<file path="src/rtl/alu_cmd_dispatcher_pkg.sv">
// ALU_Package: shared types for the 4-bit ALU and its command dispatcher.
//   opcode_t          - ALU operation select (drives ALU Opcode)
//   alu_cmd_t         - one buffered command {op, a, b}
//   dispatch_state_t  - dispatcher FSM states
//   CMD_RESET         - command value the issue registers hold after reset
package ALU_Package;

  typedef enum logic [1:0] {
    Add            = 2'd0,
    Sub            = 2'd1,
    invert_A       = 2'd2,
    reduction_OR_B = 2'd3
  } opcode_t;

  typedef struct packed {
    opcode_t          op;
    logic signed [3:0] a;
    logic signed [3:0] b;
  } alu_cmd_t;

  typedef enum logic [1:0] {
    IDLE  = 2'd0,
    RUN   = 2'd1,
    STALL = 2'd2
  } dispatch_state_t;

  localparam alu_cmd_t CMD_RESET = '{op: Add, a: 4'sd0, b: 4'sd0};

endpackage

</file>
<file path="src/rtl/alu_cmd_dispatcher_fifo.sv">
// alu_cmd_fifo: command storage for the ALU dispatcher.
//   DEPTH      - entries, power of two in 2..16
//   clk/reset  - clock, asynchronous active-low reset
//   push/pop   - requests; ignored when full/empty respectively
//   flush      - synchronous clear of pointers and count; overrides push/pop
//   wr_data    - command written on an accepted push
//   rd_data    - head entry (combinational read)
//   full/empty - occupancy flags
//   count      - current occupancy
//   count_nxt  - occupancy after this edge (feeds the dispatcher FSM)
module alu_cmd_fifo
  import ALU_Package::*;
#(
  parameter int unsigned DEPTH = 4
) (
  input  logic                     clk,
  input  logic                     reset,
  input  logic                     push,
  input  logic                     pop,
  input  logic                     flush,
  input  alu_cmd_t                 wr_data,
  output alu_cmd_t                 rd_data,
  output logic                     full,
  output logic                     empty,
  output logic [$clog2(DEPTH):0]   count,
  output logic [$clog2(DEPTH):0]   count_nxt
);

  localparam int unsigned AW = $clog2(DEPTH);
  localparam logic [AW:0] FULL_CNT = (AW+1)'(DEPTH);

  alu_cmd_t        mem [DEPTH];
  logic [AW-1:0]   wr_ptr;
  logic [AW-1:0]   rd_ptr;
  logic            push_ok;
  logic            pop_ok;

  assign full    = (count == FULL_CNT);
  assign empty   = (count == '0);
  assign push_ok = push && !full && !flush;
  assign pop_ok  = pop && !empty && !flush;
  assign rd_data = mem[rd_ptr];

  // Guards on push_ok/pop_ok keep count within 0..DEPTH, so no explicit clamp.
  always_comb begin
    count_nxt = count;
    if (flush) begin
      count_nxt = '0;
    end else if (push_ok && !pop_ok) begin
      count_nxt = count + 1'b1;
    end else if (pop_ok && !push_ok) begin
      count_nxt = count - 1'b1;
    end
  end

  // Pointers wrap naturally since DEPTH is a power of two.
  always_ff @(posedge clk or negedge reset) begin
    if (!reset) begin
      wr_ptr <= '0;
      rd_ptr <= '0;
      count  <= '0;
    end else begin
      count <= count_nxt;
      if (flush) begin
        wr_ptr <= '0;
        rd_ptr <= '0;
      end else begin
        if (push_ok) wr_ptr <= wr_ptr + 1'b1;
        if (pop_ok)  rd_ptr <= rd_ptr + 1'b1;
      end
    end
  end

  // Storage needs no reset: an entry is only read after it has been written.
  always_ff @(posedge clk) begin
    if (push_ok) mem[wr_ptr] <= wr_data;
  end

endmodule

</file>
<file path="src/rtl/alu_cmd_dispatcher.sv">
// alu_cmd_dispatcher: buffers ALU commands and issues at most one per cycle
// onto the registered ALU inputs, with a result-valid strobe aligned to the
// ALU's one-cycle registered output C.
// Optional feature macro: ALU_DISPATCH_TAG_EN builds the res_tag counter;
// without it res_tag is tied to 0.
//   DEPTH                   - FIFO entries (power of two, 2..16)
//   clk / reset             - clock, asynchronous active-low reset
//   cmd_valid / cmd_ready   - command handshake (ready = FIFO not full)
//   cmd_opcode/cmd_a/cmd_b  - incoming command
//   issue_en                - 0 stalls issue, FIFO still accepts
//   flush                   - synchronous FIFO clear, drops same-cycle push
//   alu_opcode/alu_a/alu_b  - registered ALU inputs
//   alu_issue               - alu_* carry a new command this cycle
//   res_valid / res_tag     - qualifies ALU C, with its issue sequence number
//   fifo_count              - FIFO occupancy
//   drop_err                - sticky: command offered while full
module alu_cmd_dispatcher
  import ALU_Package::*;
#(
  parameter int unsigned DEPTH = 4
) (
  input  logic                    clk,
  input  logic                    reset,
  input  logic                    cmd_valid,
  output logic                    cmd_ready,
  input  opcode_t                 cmd_opcode,
  input  logic signed [3:0]       cmd_a,
  input  logic signed [3:0]       cmd_b,
  input  logic                    issue_en,
  input  logic                    flush,
  output opcode_t                 alu_opcode,
  output logic signed [3:0]       alu_a,
  output logic signed [3:0]       alu_b,
  output logic                    alu_issue,
  output logic                    res_valid,
  output logic [2:0]              res_tag,
  output logic [$clog2(DEPTH):0]  fifo_count,
  output logic                    drop_err
);

  dispatch_state_t              state;
  alu_cmd_t                     cmd_in;
  alu_cmd_t                     head;
  logic                         full;
  logic                         empty;
  logic                         pop;
  logic [$clog2(DEPTH):0]       count_nxt;

  assign cmd_in    = '{op: cmd_opcode, a: cmd_a, b: cmd_b};
  assign cmd_ready = !full;
  // Issue requires the registered RUN state, so a fresh push never passes
  // straight through and raising issue_en from STALL costs one cycle.
  assign pop       = (state == RUN) && !empty && issue_en && !flush;

  alu_cmd_fifo #(
    .DEPTH (DEPTH)
  ) u_fifo (
    .clk       (clk),
    .reset     (reset),
    .push      (cmd_valid),
    .pop       (pop),
    .flush     (flush),
    .wr_data   (cmd_in),
    .rd_data   (head),
    .full      (full),
    .empty     (empty),
    .count     (fifo_count),
    .count_nxt (count_nxt)
  );

  always_ff @(posedge clk or negedge reset) begin
    if (!reset) begin
      state      <= IDLE;
      alu_opcode <= CMD_RESET.op;
      alu_a      <= CMD_RESET.a;
      alu_b      <= CMD_RESET.b;
      alu_issue  <= 1'b0;
      res_valid  <= 1'b0;
      drop_err   <= 1'b0;
    end else begin
      alu_issue <= pop;
      // An in-flight result still reports even across a flush.
      res_valid <= alu_issue;
      if (pop) begin
        alu_opcode <= head.op;
        alu_a      <= head.a;
        alu_b      <= head.b;
      end
      if (cmd_valid && !cmd_ready) drop_err <= 1'b1;
      if (flush || count_nxt == '0) begin
        state <= IDLE;
      end else if (issue_en) begin
        state <= RUN;
      end else begin
        state <= STALL;
      end
    end
  end

`ifdef ALU_DISPATCH_TAG_EN
  logic [2:0] tag_cnt;
  logic [2:0] issue_tag;

  // issue_tag travels with alu_*; res_tag lines it up with res_valid.
  always_ff @(posedge clk or negedge reset) begin
    if (!reset) begin
      tag_cnt   <= '0;
      issue_tag <= '0;
      res_tag   <= '0;
    end else begin
      if (pop) begin
        issue_tag <= tag_cnt;
        tag_cnt   <= tag_cnt + 3'd1;
      end
      res_tag <= issue_tag;
    end
  end
`else
  assign res_tag = '0;
`endif

endmodule

</file>
<file path="config.mk">
export PLATFORM = ihp-sg13g2
export DESIGN_NAME = alu_cmd_dispatcher
export DESIGN_NICKNAME = d
export VERILOG_FILES = /design/src/rtl/alu_cmd_dispatcher_pkg.sv /design/src/rtl/alu_cmd_dispatcher_fifo.sv /design/src/rtl/alu_cmd_dispatcher.sv
export SDC_FILE = /design/constraint.sdc
export NUM_CORES = 1
export LEC_CHECK = 0
export BUFFER_PORTS_ARGS = -buffer_cell sg13g2_buf_2
export CORE_UTILIZATION = 57
export DETAILED_ROUTE_END_ITERATION = 8
export GPL_TIMING_DRIVEN = 0
export PLACE_DENSITY = 0.81
export RECOVER_POWER = 100
export SLEW_MARGIN = 20
export SYNTH_ARGS = -nofsm -noshare
export SYNTH_HDL_FRONTEND = slang
export SYNTH_SLANG_ARGS = --single-unit
</file>
<file path="constraint.sdc">
create_clock -name clk -period 1.36 [get_ports clk]
set_clock_uncertainty 0.2 [all_clocks]
set_input_delay 0 -clock clk [delete_from_list [all_inputs] [get_ports clk]]
set_output_delay 0 -clock clk [all_outputs]
set_load 0.03 [all_outputs]
</file>
==> results of run 1 <==
## worst min-delay path by stage
| stage | start | slack (ns) | to |
|---|---|---|---|
| global route | alu_issue | 0.02 | res_valid |
| CTS | alu_issue | 0.01 | res_valid |
| global placement | flush | -0.06 | u_fifo.rd_ptr[1] |
| finish | alu_issue | 0.009 | res_valid |
| detailed placement | flush | -0.08 | u_fifo.wr_ptr[0] |
| floorplan | issue_en | -0.14 | state[1] |
## final cells by class
| type | instances | area (sq um) |
|---|---|---|
| Timing Repair Buffer | 72 | 855 |
| Clock inverter | 2 | 10.9 |
| Inverter | 6 | 32.7 |
| Multi-Input combinational cell | 113 | 1860 |
| Tie cell | 43 | 312 |
| Clock buffer | 17 | 392 |
| Sequential cell | 62 | 3040 |
| Buffer | 13 | 176 |
| Fill cell | 315 | 1850 |
## layer usage
metal | vias up | wire length, um | global-route usage
Metal1 | 988 | - | -
Metal4 | 0 | 201 | 0.00114
Metal3 | 45 | 3810 | 0.121
Metal2 | 899 | 5160 | 0.210
Metal5 | - | 0 | 0
## critical path: cells and delay by family (launching register included)
family,cells,cell delay [ns]
AND/OR/NAND/NOR,3,0.28
buffers and inverters,4,0.36
flip-flops,1,0.19
multiplexers,1,0.16
## power breakdown
| group | switching, uW | internal, uW | total [uW] |
|---|---|---|---|
| registers | 164 | 3090 | 3250 |
| clock network | 490 | 888 | 1380 |
| logic | 307 | 406 | 713 |
## flip-flops by register name (all words and copies together) (netlist names)
register       flops
u_fifo.mem        40
alu_a              4
alu_b              4
u_fifo.count       3
alu_opcode         2
state              2
u_fifo.rd_ptr      2
u_fifo.wr_ptr      2
alu_issue          1
drop_err           1
res_valid          1
## Yosys cell counts
cell	number	area, sq um
nand3b_1	2	25.4
dfrbpq_1	62	3040
nor2_2	1	10.9
mux4_1	10	381
a21oi_1	4	36.3
a221oi_1	2	29.0
a22oi_1	1	10.8
nor2_1	6	43.5
buf_1	4	29.0
a21oi_2	1	14.5
mux2_1	52	943
nand3_1	1	9.07
nand2_1	6	43.5
buf_2	2	18.1
nor4_1	3	32.7
nor3_2	1	16.3
inv_1	6	32.7
nor2b_1	4	36.3
a21o_1	3	38.1
tielo	1	7.26
nor3_1	3	27.2
xnor2_1	4	58.1
and2_1	3	27.2
buf_8	3	70.8
tiehi	1	7.26
o21ai_1	3	27.2
buf_4	4	58.1
nand2b_1	3	27.2
## logic make-up after synthesis
logic type,count (synthesis),share of synthesized area
buf+inv,19,0.0409
flops,62,0.596
xor+xnor,4,0.0114
compound gates,14,0.0306
other cells,2,0.00285
simple gates,33,0.0587
mux,62,0.260
## placed cells by master (no fill, tap or decap), types with 2 or more instances in the layout
cell type,count
dlygate4sd3_1,16
buf_8,25
tielo,3
nand2b_1,2
tiehi,40
inv_1,8
mux4_1,10
dfrbpq_1,61
a21oi_1,4
nor4_1,2
a221oi_1,2
buf_4,8
mux2_1,52
buf_1,34
nor3_2,2
nor3_1,2
nor2b_1,4
nand2_1,6
xnor2_1,4
nor2_1,6
buf_2,18
a21o_1,3
and2_1,2
o21ai_1,3
nand3b_1,2
## through the flow
stage                     setup WS [ns]  total power, uW  hold WS (ns)
after floorplan                  0.0340             3710        -0.142
after global placement           0.0413             3900       -0.0644
after detailed placement         -0.402             3950       -0.0768
after CTS                       0.00108             5370        0.0103
after global routing            -0.0185             5540        0.0170
final                            0.0393             5340       0.00928
## repair_timing
action / 4_1_cts / 5_1_grt
pin swaps: 3 / 3
setup endpoints to repair: 45 / 45
setup buffers: 8 / 4
hold buffers: 16 / 0
hold endpoints to repair: 54 / 0
resized for setup: 20 / 14
==> impl_metrics.py, run 1 <==
metrics = {
    "floorplanning": {
        "start_util": 0.597,
        "die_y_um": 130,
        "core_area_sq_um": 8530,
        "fp-row-count": 24,
        "tapcell.inserted": 0,
        "dieArea_sq_um": 16800,
        "num_io_pins": 35,
        "die_width_um": 130,
    },
    "setup_path": {
        "crit_slowest_cell": "dfrbpq_2",
        "critPathCaptureType": "flip-flop",
        "startpoint": "u_fifo.count[0]",
        "cp_max_fo": 8,
        "crit_type": "reg2reg",
        "endpoint": "u_fifo.mem[0][8]",
        "crit_chain": "buf_8 > buf_8 > nor2_2 > and2_2 > nor4_2 > buf_4 > buf_16 > mux2_1",
        "r2r_slack_ns": 0.04,
        "ff2ff_path_depth": 8,
        "crit_top_cell": "buf_8",
        "reg2reg_from": "u_fifo.count[0]",
        "rr_endpoint": "u_fifo.mem[0][8]",
        "arrival_ns": 1.33,
        "startpoint_type": "flip-flop",
        "worst_path_largest_cell_delay_ns": 0.19,
        "required_ns": 1.37,
    },
    "yosys": {
        "ys_ff_latch": 62,
        "yosysWarnings": 1,
        "mappedNetlistArea_sq_um": 5100,
        "avgSynthCellArea_sq_um": 26.0,
        "yosysSeqAreaShare": 0.596,
        "netlist_instances": 196,
        "synth_cell_type_count": 28,
    },
    "drt": {
        "first_iter_violations": 119,
        "drt_wl_total_um": 9180,
        "avgViaCountPerCell": 5.89,
        "via_count": 1932,
        "drc": 0,
        "ant_nets": 0,
        "firstDrtPassIters": 4,
        "wl_per_cell_um": 28.0,
    },
    "timing": {
        "relSlewSlack": 0.872,
        "hold_viol": 0,
        "max_slew.worst_pin.slew_ns": 0.321,
        "period_needed_ns": 1.32,
        "fmax_mhz": 757,
        "slew_violations": 0,
        "min_period_over_period": 0.971,
        "drv_fanout": 1,
        "final.setup.tns_ns": 0,
        "setup_viol_count_final": 0,
    },
    "clock_tree": {
        "cts_made_buffers": 17,
        "h-tree-depth": 4,
        "clk_path_buf_depth": 2,
        "cts_root_buf": "buf_4",
        "clock_latency_ns": 0.33,
        "cts_tree": "built",
        "clk_pin_slew_ns": 0.03,
        "clock_sinks": 62,
    },
    "grt": {
        "antenna_found_initial": 0,
        "grt_pass1_vias": 2032,
        "grt-ovfl-total": 0,
        "grt_start_max_net_pins": 17,
        "grt_pass1_wl_um": 14200,
        "track_usage": 0.0806,
    },
    "final_layout": {
        "antenna_cells": 0,
        "post-route-cell-area_sq_um": 6680,
        "finalNetCount": 343,
        "layoutNonFillerInstCount": 328,
        "area_growth_pct": 31.0,
        "drive_gt1_frac": 0.183,
        "utilization": 0.783,
    },
    "power_and_ir_drop": {
        "leakage_uw": 0.174,
        "vdd.ir_drop.worst_v": 0.00587,
        "power_density_nw_per_um2": 800,
    },
    "placed_design": {
        "dpl-instance-area_sq_um": 5770,
        "finalWeightedCongestion": 0.473,
        "dpl.hpwl_um": 6190,
        "port-buffer-count": 30,
        "dp.cells": 281,
    },
    "hold_path": {
        "hp-class": "reg2reg",
        "min_path_cells": 0,
    },
    "status": {
        "outcome": "finished, violations left",
        "failed_checks": "max-fanout violations",
    },
    "run": {
        "cap_violations": 0,
    },
}
No activity file was read; power rests on OpenSTA's default activity.
==> run 2, diff against run 1 <==
Settings changed: ABC_CLOCK_PERIOD_IN_PS set to 1360, CAP_MARGIN set to 30, CTS_BUF_LIST set to sg13g2_buf_8 sg13g2_buf_16.
==> run 2 against run 1 <==
Against the previous run:
- the flow still finishes with violations (max-fanout violations)
- sequential share of layout area down 2.8 points
- utilization up 5.1 points
- via count up 5.5%
- first-iteration DRC count up 86%
- fmax up 0.56%
- critical path type unchanged
- highest routed layer unchanged
==> impl_metrics.py, run 2 (synthesized netlist as in run 1, its figures left out) <==
metrics = {
    "final_layout": {
        "utilization": 0.834,
        "largestRegisters": "u_fifo.mem (40), alu_a (4), alu_b (4)",
        "layoutNonFillerInstCount": 332,
        "ff_latch_area_sq_um": 3040,
        "final_cell_mix": "60 x dfrbpq_1, 52 x mux2_1, 40 x tiehi, 35 x buf_1",
        "fill_cells": 275,
        "area_growth_pct": 39.6,
        "largest_reg_flops": 40,
        "top_register": "u_fifo.mem",
        "multi_input_area_sq_um": 1870,
        "final_common_cell": "dfrbpq_1",
        "antenna_cells": 0,
        "finalNetCount": 347,
        "drive_gt1_frac": 0.187,
    },
    "drt": {
        "via_count": 2038,
        "ant_nets": 0,
        "drc": 0,
        "first_iter_violations": 221,
        "wl_per_cell_um": 31.9,
        "firstDrtPassIters": 4,
        "drt_wl_total_um": 10600,
        "avgViaCountPerCell": 6.14,
    },
    "setup_path": {
        "cp_max_fo": 8,
        "required_ns": 1.32,
        "arrival_ns": 1.28,
        "crit_type": "reg2reg",
        "ff2ff_path_depth": 8,
        "critPathCaptureType": "flip-flop",
        "startpoint_type": "flip-flop",
    },
    "timing": {
        "max_slew.worst_pin.slew_ns": 0.294,
        "min_period_over_period": 0.966,
        "timing.hold.ws_ns": 0.00653,
        "hold_viol": 0,
        "slew_violations": 0,
        "fmax_mhz": 761,
        "drv_fanout": 1,
        "final.setup.tns_ns": 0,
        "period_needed_ns": 1.31,
        "setup_viol_count_final": 0,
        "relSlewSlack": 0.883,
    },
    "hold_path": {
        "hp-class": "reg2reg",
        "min_path_cells": 0,
    },
    "power_and_ir_drop": {
        "vdd.ir_drop.worst_v": 0.00632,
        "leakage_uw": 0.161,
        "power_density_nw_per_um2": 903,
    },
    "floorplanning": {
        "fp-row-count": 24,
        "die_width_um": 130,
        "dieArea_sq_um": 16800,
        "tapcell.inserted": 0,
        "num_io_pins": 35,
        "die_y_um": 130,
        "core_area_sq_um": 8530,
        "start_util": 0.597,
    },
    "grt": {
        "track_usage": 0.0900,
        "antenna_found_initial": 0,
        "grt_start_max_net_pins": 17,
        "grt_pass1_wl_um": 15600,
        "grt_pass1_vias": 2150,
        "grt-ovfl-total": 0,
    },
    "clock_tree": {
        "h-tree-depth": 4,
        "cts_tree": "built",
        "clock_sinks": 62,
        "clk_path_buf_depth": 2,
        "cts_made_buffers": 17,
        "clk_pin_slew_ns": 0.03,
        "clock_latency_ns": 0.29,
        "cts_root_buf": "buf_8",
    },
    "placed_design": {
        "finalWeightedCongestion": 0.473,
        "dp.cells": 281,
        "dpl.hpwl_um": 6190,
        "port-buffer-count": 30,
    },
    "status": {
        "outcome": "finished, violations left",
        "failed_checks": "max-fanout violations",
    },
    "run": {
        "cap_violations": 0,
    },
}
## run 2: final cells by class
| type | count | share of cell area |
|---|---|---|
| flip-flops and latches | 62 | 0.427 |
| multi-input cells | 113 | 0.262 |
| repair buffers | 77 | 0.132 |
| clock buffers | 17 | 0.105 |
| tie cells | 43 | 0.0439 |
| plain buffers | 12 | 0.0235 |
| inverters | 6 | 0.00459 |
| clock inverters | 2 | 0.00153 |
## run 2: what timing repair did
action | in CTS | in global routing
gates resized for setup | 22 | 16
hold buffers | 19 | 0
pin swaps | 3 | 4
gates cloned | 0 | 0
setup endpoints to repair | 45 | 42
setup buffers | 9 | 5
hold endpoints to repair | 53 | 0
## run 2: power by group
part / internal, uW / switching [uW]
Combinational: 413 / 337
Sequential: 3090 / 183
Clock: 1760 / 642
## run 2: worst max-delay path, cell delays in order, from the launching register on
cell,delay (ns)
dfrbpq_2,0.19
buf_8,0.07
buf_8,0.07
nor2_2,0.05
and2_2,0.11
nor4_2,0.09
buf_4,0.14
buf_16,0.09
mux2_1,0.17
## run 2: per-stage QoR
| stage | total power, uW | cell area, sq um | setup slack, ns |
|---|---|---|---|
| 2_1_floorplan | 3710 | 5400 | 0.0340 |
| 5_1_grt | 6630 | 7120 | -0.0114 |
| 3_3_place_gp | 3900 | 5670 | 0.0413 |
| 3_5_place_dp | 3950 | 5770 | -0.402 |
| 6_report | 6430 | 7120 | 0.0467 |
| 4_1_cts | 6400 | 7000 | 0.00466 |
## run 2: metal layers
metal / GRT usage / routed length (um) / part of all wire / vias to the layer above
Metal1: - / - / - / 994
Metal2: 0.240 / 5890 / 0.56 / 968
Metal3: 0.133 / 4220 / 0.40 / 76
Metal4: 0 / 497 / 0.047 / 0
Metal5: 0 / 0 / 0 / -
## run 2: path summary, 6_finish.rpt
| kind | start | to | slack [ns] |
|---|---|---|---|
| max in group asynchronous | reset | alu_opcode[1] | 0.36 |
| min in group asynchronous | reset | u_fifo.count[1] | 0.23 |
| min | alu_issue | res_valid | 0.007 |
| min reg2reg | alu_issue | res_valid | 0.007 |
| max | u_fifo.count[0] | u_fifo.mem[0][4] | 0.05 |
| max reg2reg | u_fifo.count[0] | u_fifo.mem[0][4] | 0.05 |
==> run 3, diff against run 2 <==
Settings changed: PLACE_DENSITY 0.81 to not set, PLACE_DENSITY_LB_ADDON set to 0.1, SETUP_SLACK_MARGIN set to 0.15.
==> run 3 against run 2 <==
Against the previous run:
- the flow still finishes with violations (max-fanout violations)
- first-iteration DRC count shrank 23%
- sequential share of layout area is 1.1 points lower
- cell count increased by 4.8%
- fmax is 0.97% lower
- clock power up 5%
- sequential power about the same
- critical path type unchanged
==> impl_metrics.py, run 3 (synthesized netlist as in run 1, its figures left out) <==
metrics = {
    "final_layout": {
        "largestRegisters": "u_fifo.mem (40), alu_a (4), alu_b (4)",
        "final_cell_mix": "60 x dfrbpq_1, 52 x mux2_1, 40 x tiehi, 39 x buf_1, 20 x inv_1",
        "finalNetCount": 350,
        "top_register": "u_fifo.mem",
        "final_common_cell": "dfrbpq_1",
        "antenna_cells": 0,
        "post-route-cell-area_sq_um": 7300,
        "drive_gt1_frac": 0.187,
        "largest_reg_flops": 40,
        "utilization": 0.855,
        "area_growth_pct": 43.2,
    },
    "floorplanning": {
        "dieArea_sq_um": 16800,
        "start_util": 0.597,
        "core_area_sq_um": 8530,
        "fp-row-count": 24,
        "die_y_um": 130,
        "num_io_pins": 35,
        "tapcell.inserted": 0,
        "die_width_um": 130,
    },
    "timing": {
        "hold_viol": 0,
        "fmax_mhz": 754,
        "slew_violations": 0,
        "max_slew.worst_pin.slew_ns": 0.258,
        "period_needed_ns": 1.33,
        "relSlewSlack": 0.897,
        "grt_setup_unrepaired": "yes",
        "min_period_over_period": 0.975,
        "setup_ws_ns": 0.0338,
        "setup_viol_count_final": 0,
        "timing.hold.ws_ns": 0.0188,
        "drv_fanout": 1,
    },
    "grt": {
        "grt_pass1_wl_um": 15400,
        "grt-busiest-layer": "Metal2",
        "grt_pass1_vias": 2129,
        "use_metal3": 0.130,
        "track_usage": 0.0887,
        "metal2_usage": 0.235,
        "grt-ovfl-total": 0,
        "antenna_found_initial": 0,
        "grt_start_max_net_pins": 17,
        "use_metal4": 0.00257,
    },
    "clock_tree": {
        "clk_path_buf_depth": 2,
        "clock_sinks": 62,
        "clk_pin_slew_ns": 0.03,
        "cts_made_buffers": 17,
        "h-tree-depth": 4,
        "cts_tree": "built",
        "clock_latency_ns": 0.29,
        "cts_root_buf": "buf_8",
    },
    "placed_design": {
        "dpl-instance-area_sq_um": 5800,
        "port-buffer-count": 30,
        "place_ws_ns": -0.327,
        "dpl.hpwl_um": 5870,
        "finalWeightedCongestion": 0.473,
    },
    "drt": {
        "drt_wl_total_um": 10900,
        "wl_metal4_um": 533,
        "drc": 0,
        "first_iter_violations": 171,
        "wl_metal3_um": 4180,
        "wl_metal2_um": 6220,
        "wl_per_cell_um": 31.4,
        "avgViaCountPerCell": 5.84,
        "firstDrtPassIters": 4,
        "via_count": 2032,
        "ant_nets": 0,
    },
    "setup_path": {
        "cp_max_fo": 8,
        "crit_type": "reg2reg",
        "critPathCaptureType": "flip-flop",
        "startpoint_type": "flip-flop",
        "required_ns": 1.32,
        "arrival_ns": 1.29,
    },
    "power_and_ir_drop": {
        "vdd.ir_drop.worst_v": 0.00443,
        "leakage_uw": 0.158,
        "power_density_nw_per_um2": 893,
    },
    "status": {
        "outcome": "finished, violations left",
        "failed_checks": "max-fanout violations",
    },
    "run": {
        "cap_violations": 0,
    },
    "hold_path": {
        "hp-class": "in2reg",
    },
}
run 3: changes by cell type in the layout (fill, tap and decap cells not counted), moves of 2 or more:
cell | previous run | this run
inv_1 | 8 | 20
buf_1 | 35 | 39
buf_2 | 18 | 16
buf_16 | 17 | 19
buf_8 | 12 | 14
run 3: repair_timing:
action                                 in CTS  in global routing
pin swaps                                   6                  2
endpoints found under the hold margin      53                  6
gates resized for setup                    37                 14
hold buffers                               15                  2
setup endpoints to repair                  53                 58
setup buffers                              14                  4
run 3: final timing paths:
kind	slack, ns	cells after the start	from	to
setup / recovery	0.03	8	u_fifo.count[0]	u_fifo.mem[0][9]
hold / removal	0.02	6	cmd_valid	u_fifo.mem[0][7]
setup reg to reg	0.03	8	u_fifo.count[0]	u_fifo.mem[0][9]
hold reg to reg	0.04	0	alu_issue	res_valid
max in group asynchronous	0.43	4	reset	u_fifo.wr_ptr[0]
min in group asynchronous	0.19	3	reset	res_valid
run 3: routing by layer:
metal / vias to the layer above / share of wire
Metal2: 955 / 0.57
Metal4: 0 / 0.049
Metal5: - / 0
Metal1: 1013 / -
Metal3: 64 / 0.38
run 3: cell type report:
| cell class | instances | area (sq um) |
|---|---|---|
| clock inverter | 15 | 81.6 |
| sequential | 62 | 3040 |
| tie | 43 | 312 |
| multi-input combinational | 113 | 1870 |
| buffer | 13 | 191 |
| inverter | 6 | 38.1 |
| clock buffer | 17 | 749 |
| fill | 246 | 1240 |
| timing repair buffer | 79 | 1020 |
run 3: where the power goes:
group          total, uW  switching, uW  internal (uW)
clock network       2520            727           1790
logic                737            324            413
registers           3260            170           3090
total               6520           1220           5290
run 3: critical path, cell delays in order (launching register included):
cell,delay [ns]
dfrbpq_2,0.19
buf_8,0.07
buf_8,0.07
nor2_2,0.04
and2_2,0.10
nor4_2,0.11
buf_4,0.15
buf_16,0.08
mux2_1,0.18
run 3: stage by stage:
stage | instances | setup TNS [ns] | total power (uW)
after CTS | 342 | 0 | 6500
after global routing | 348 | -0.134 | 6720
after floorplan | 237 | 0 | 3710
final | 348 | 0 | 6520
after global placement | 267 | 0 | 3910
after detailed placement | 281 | -10.75 | 3940
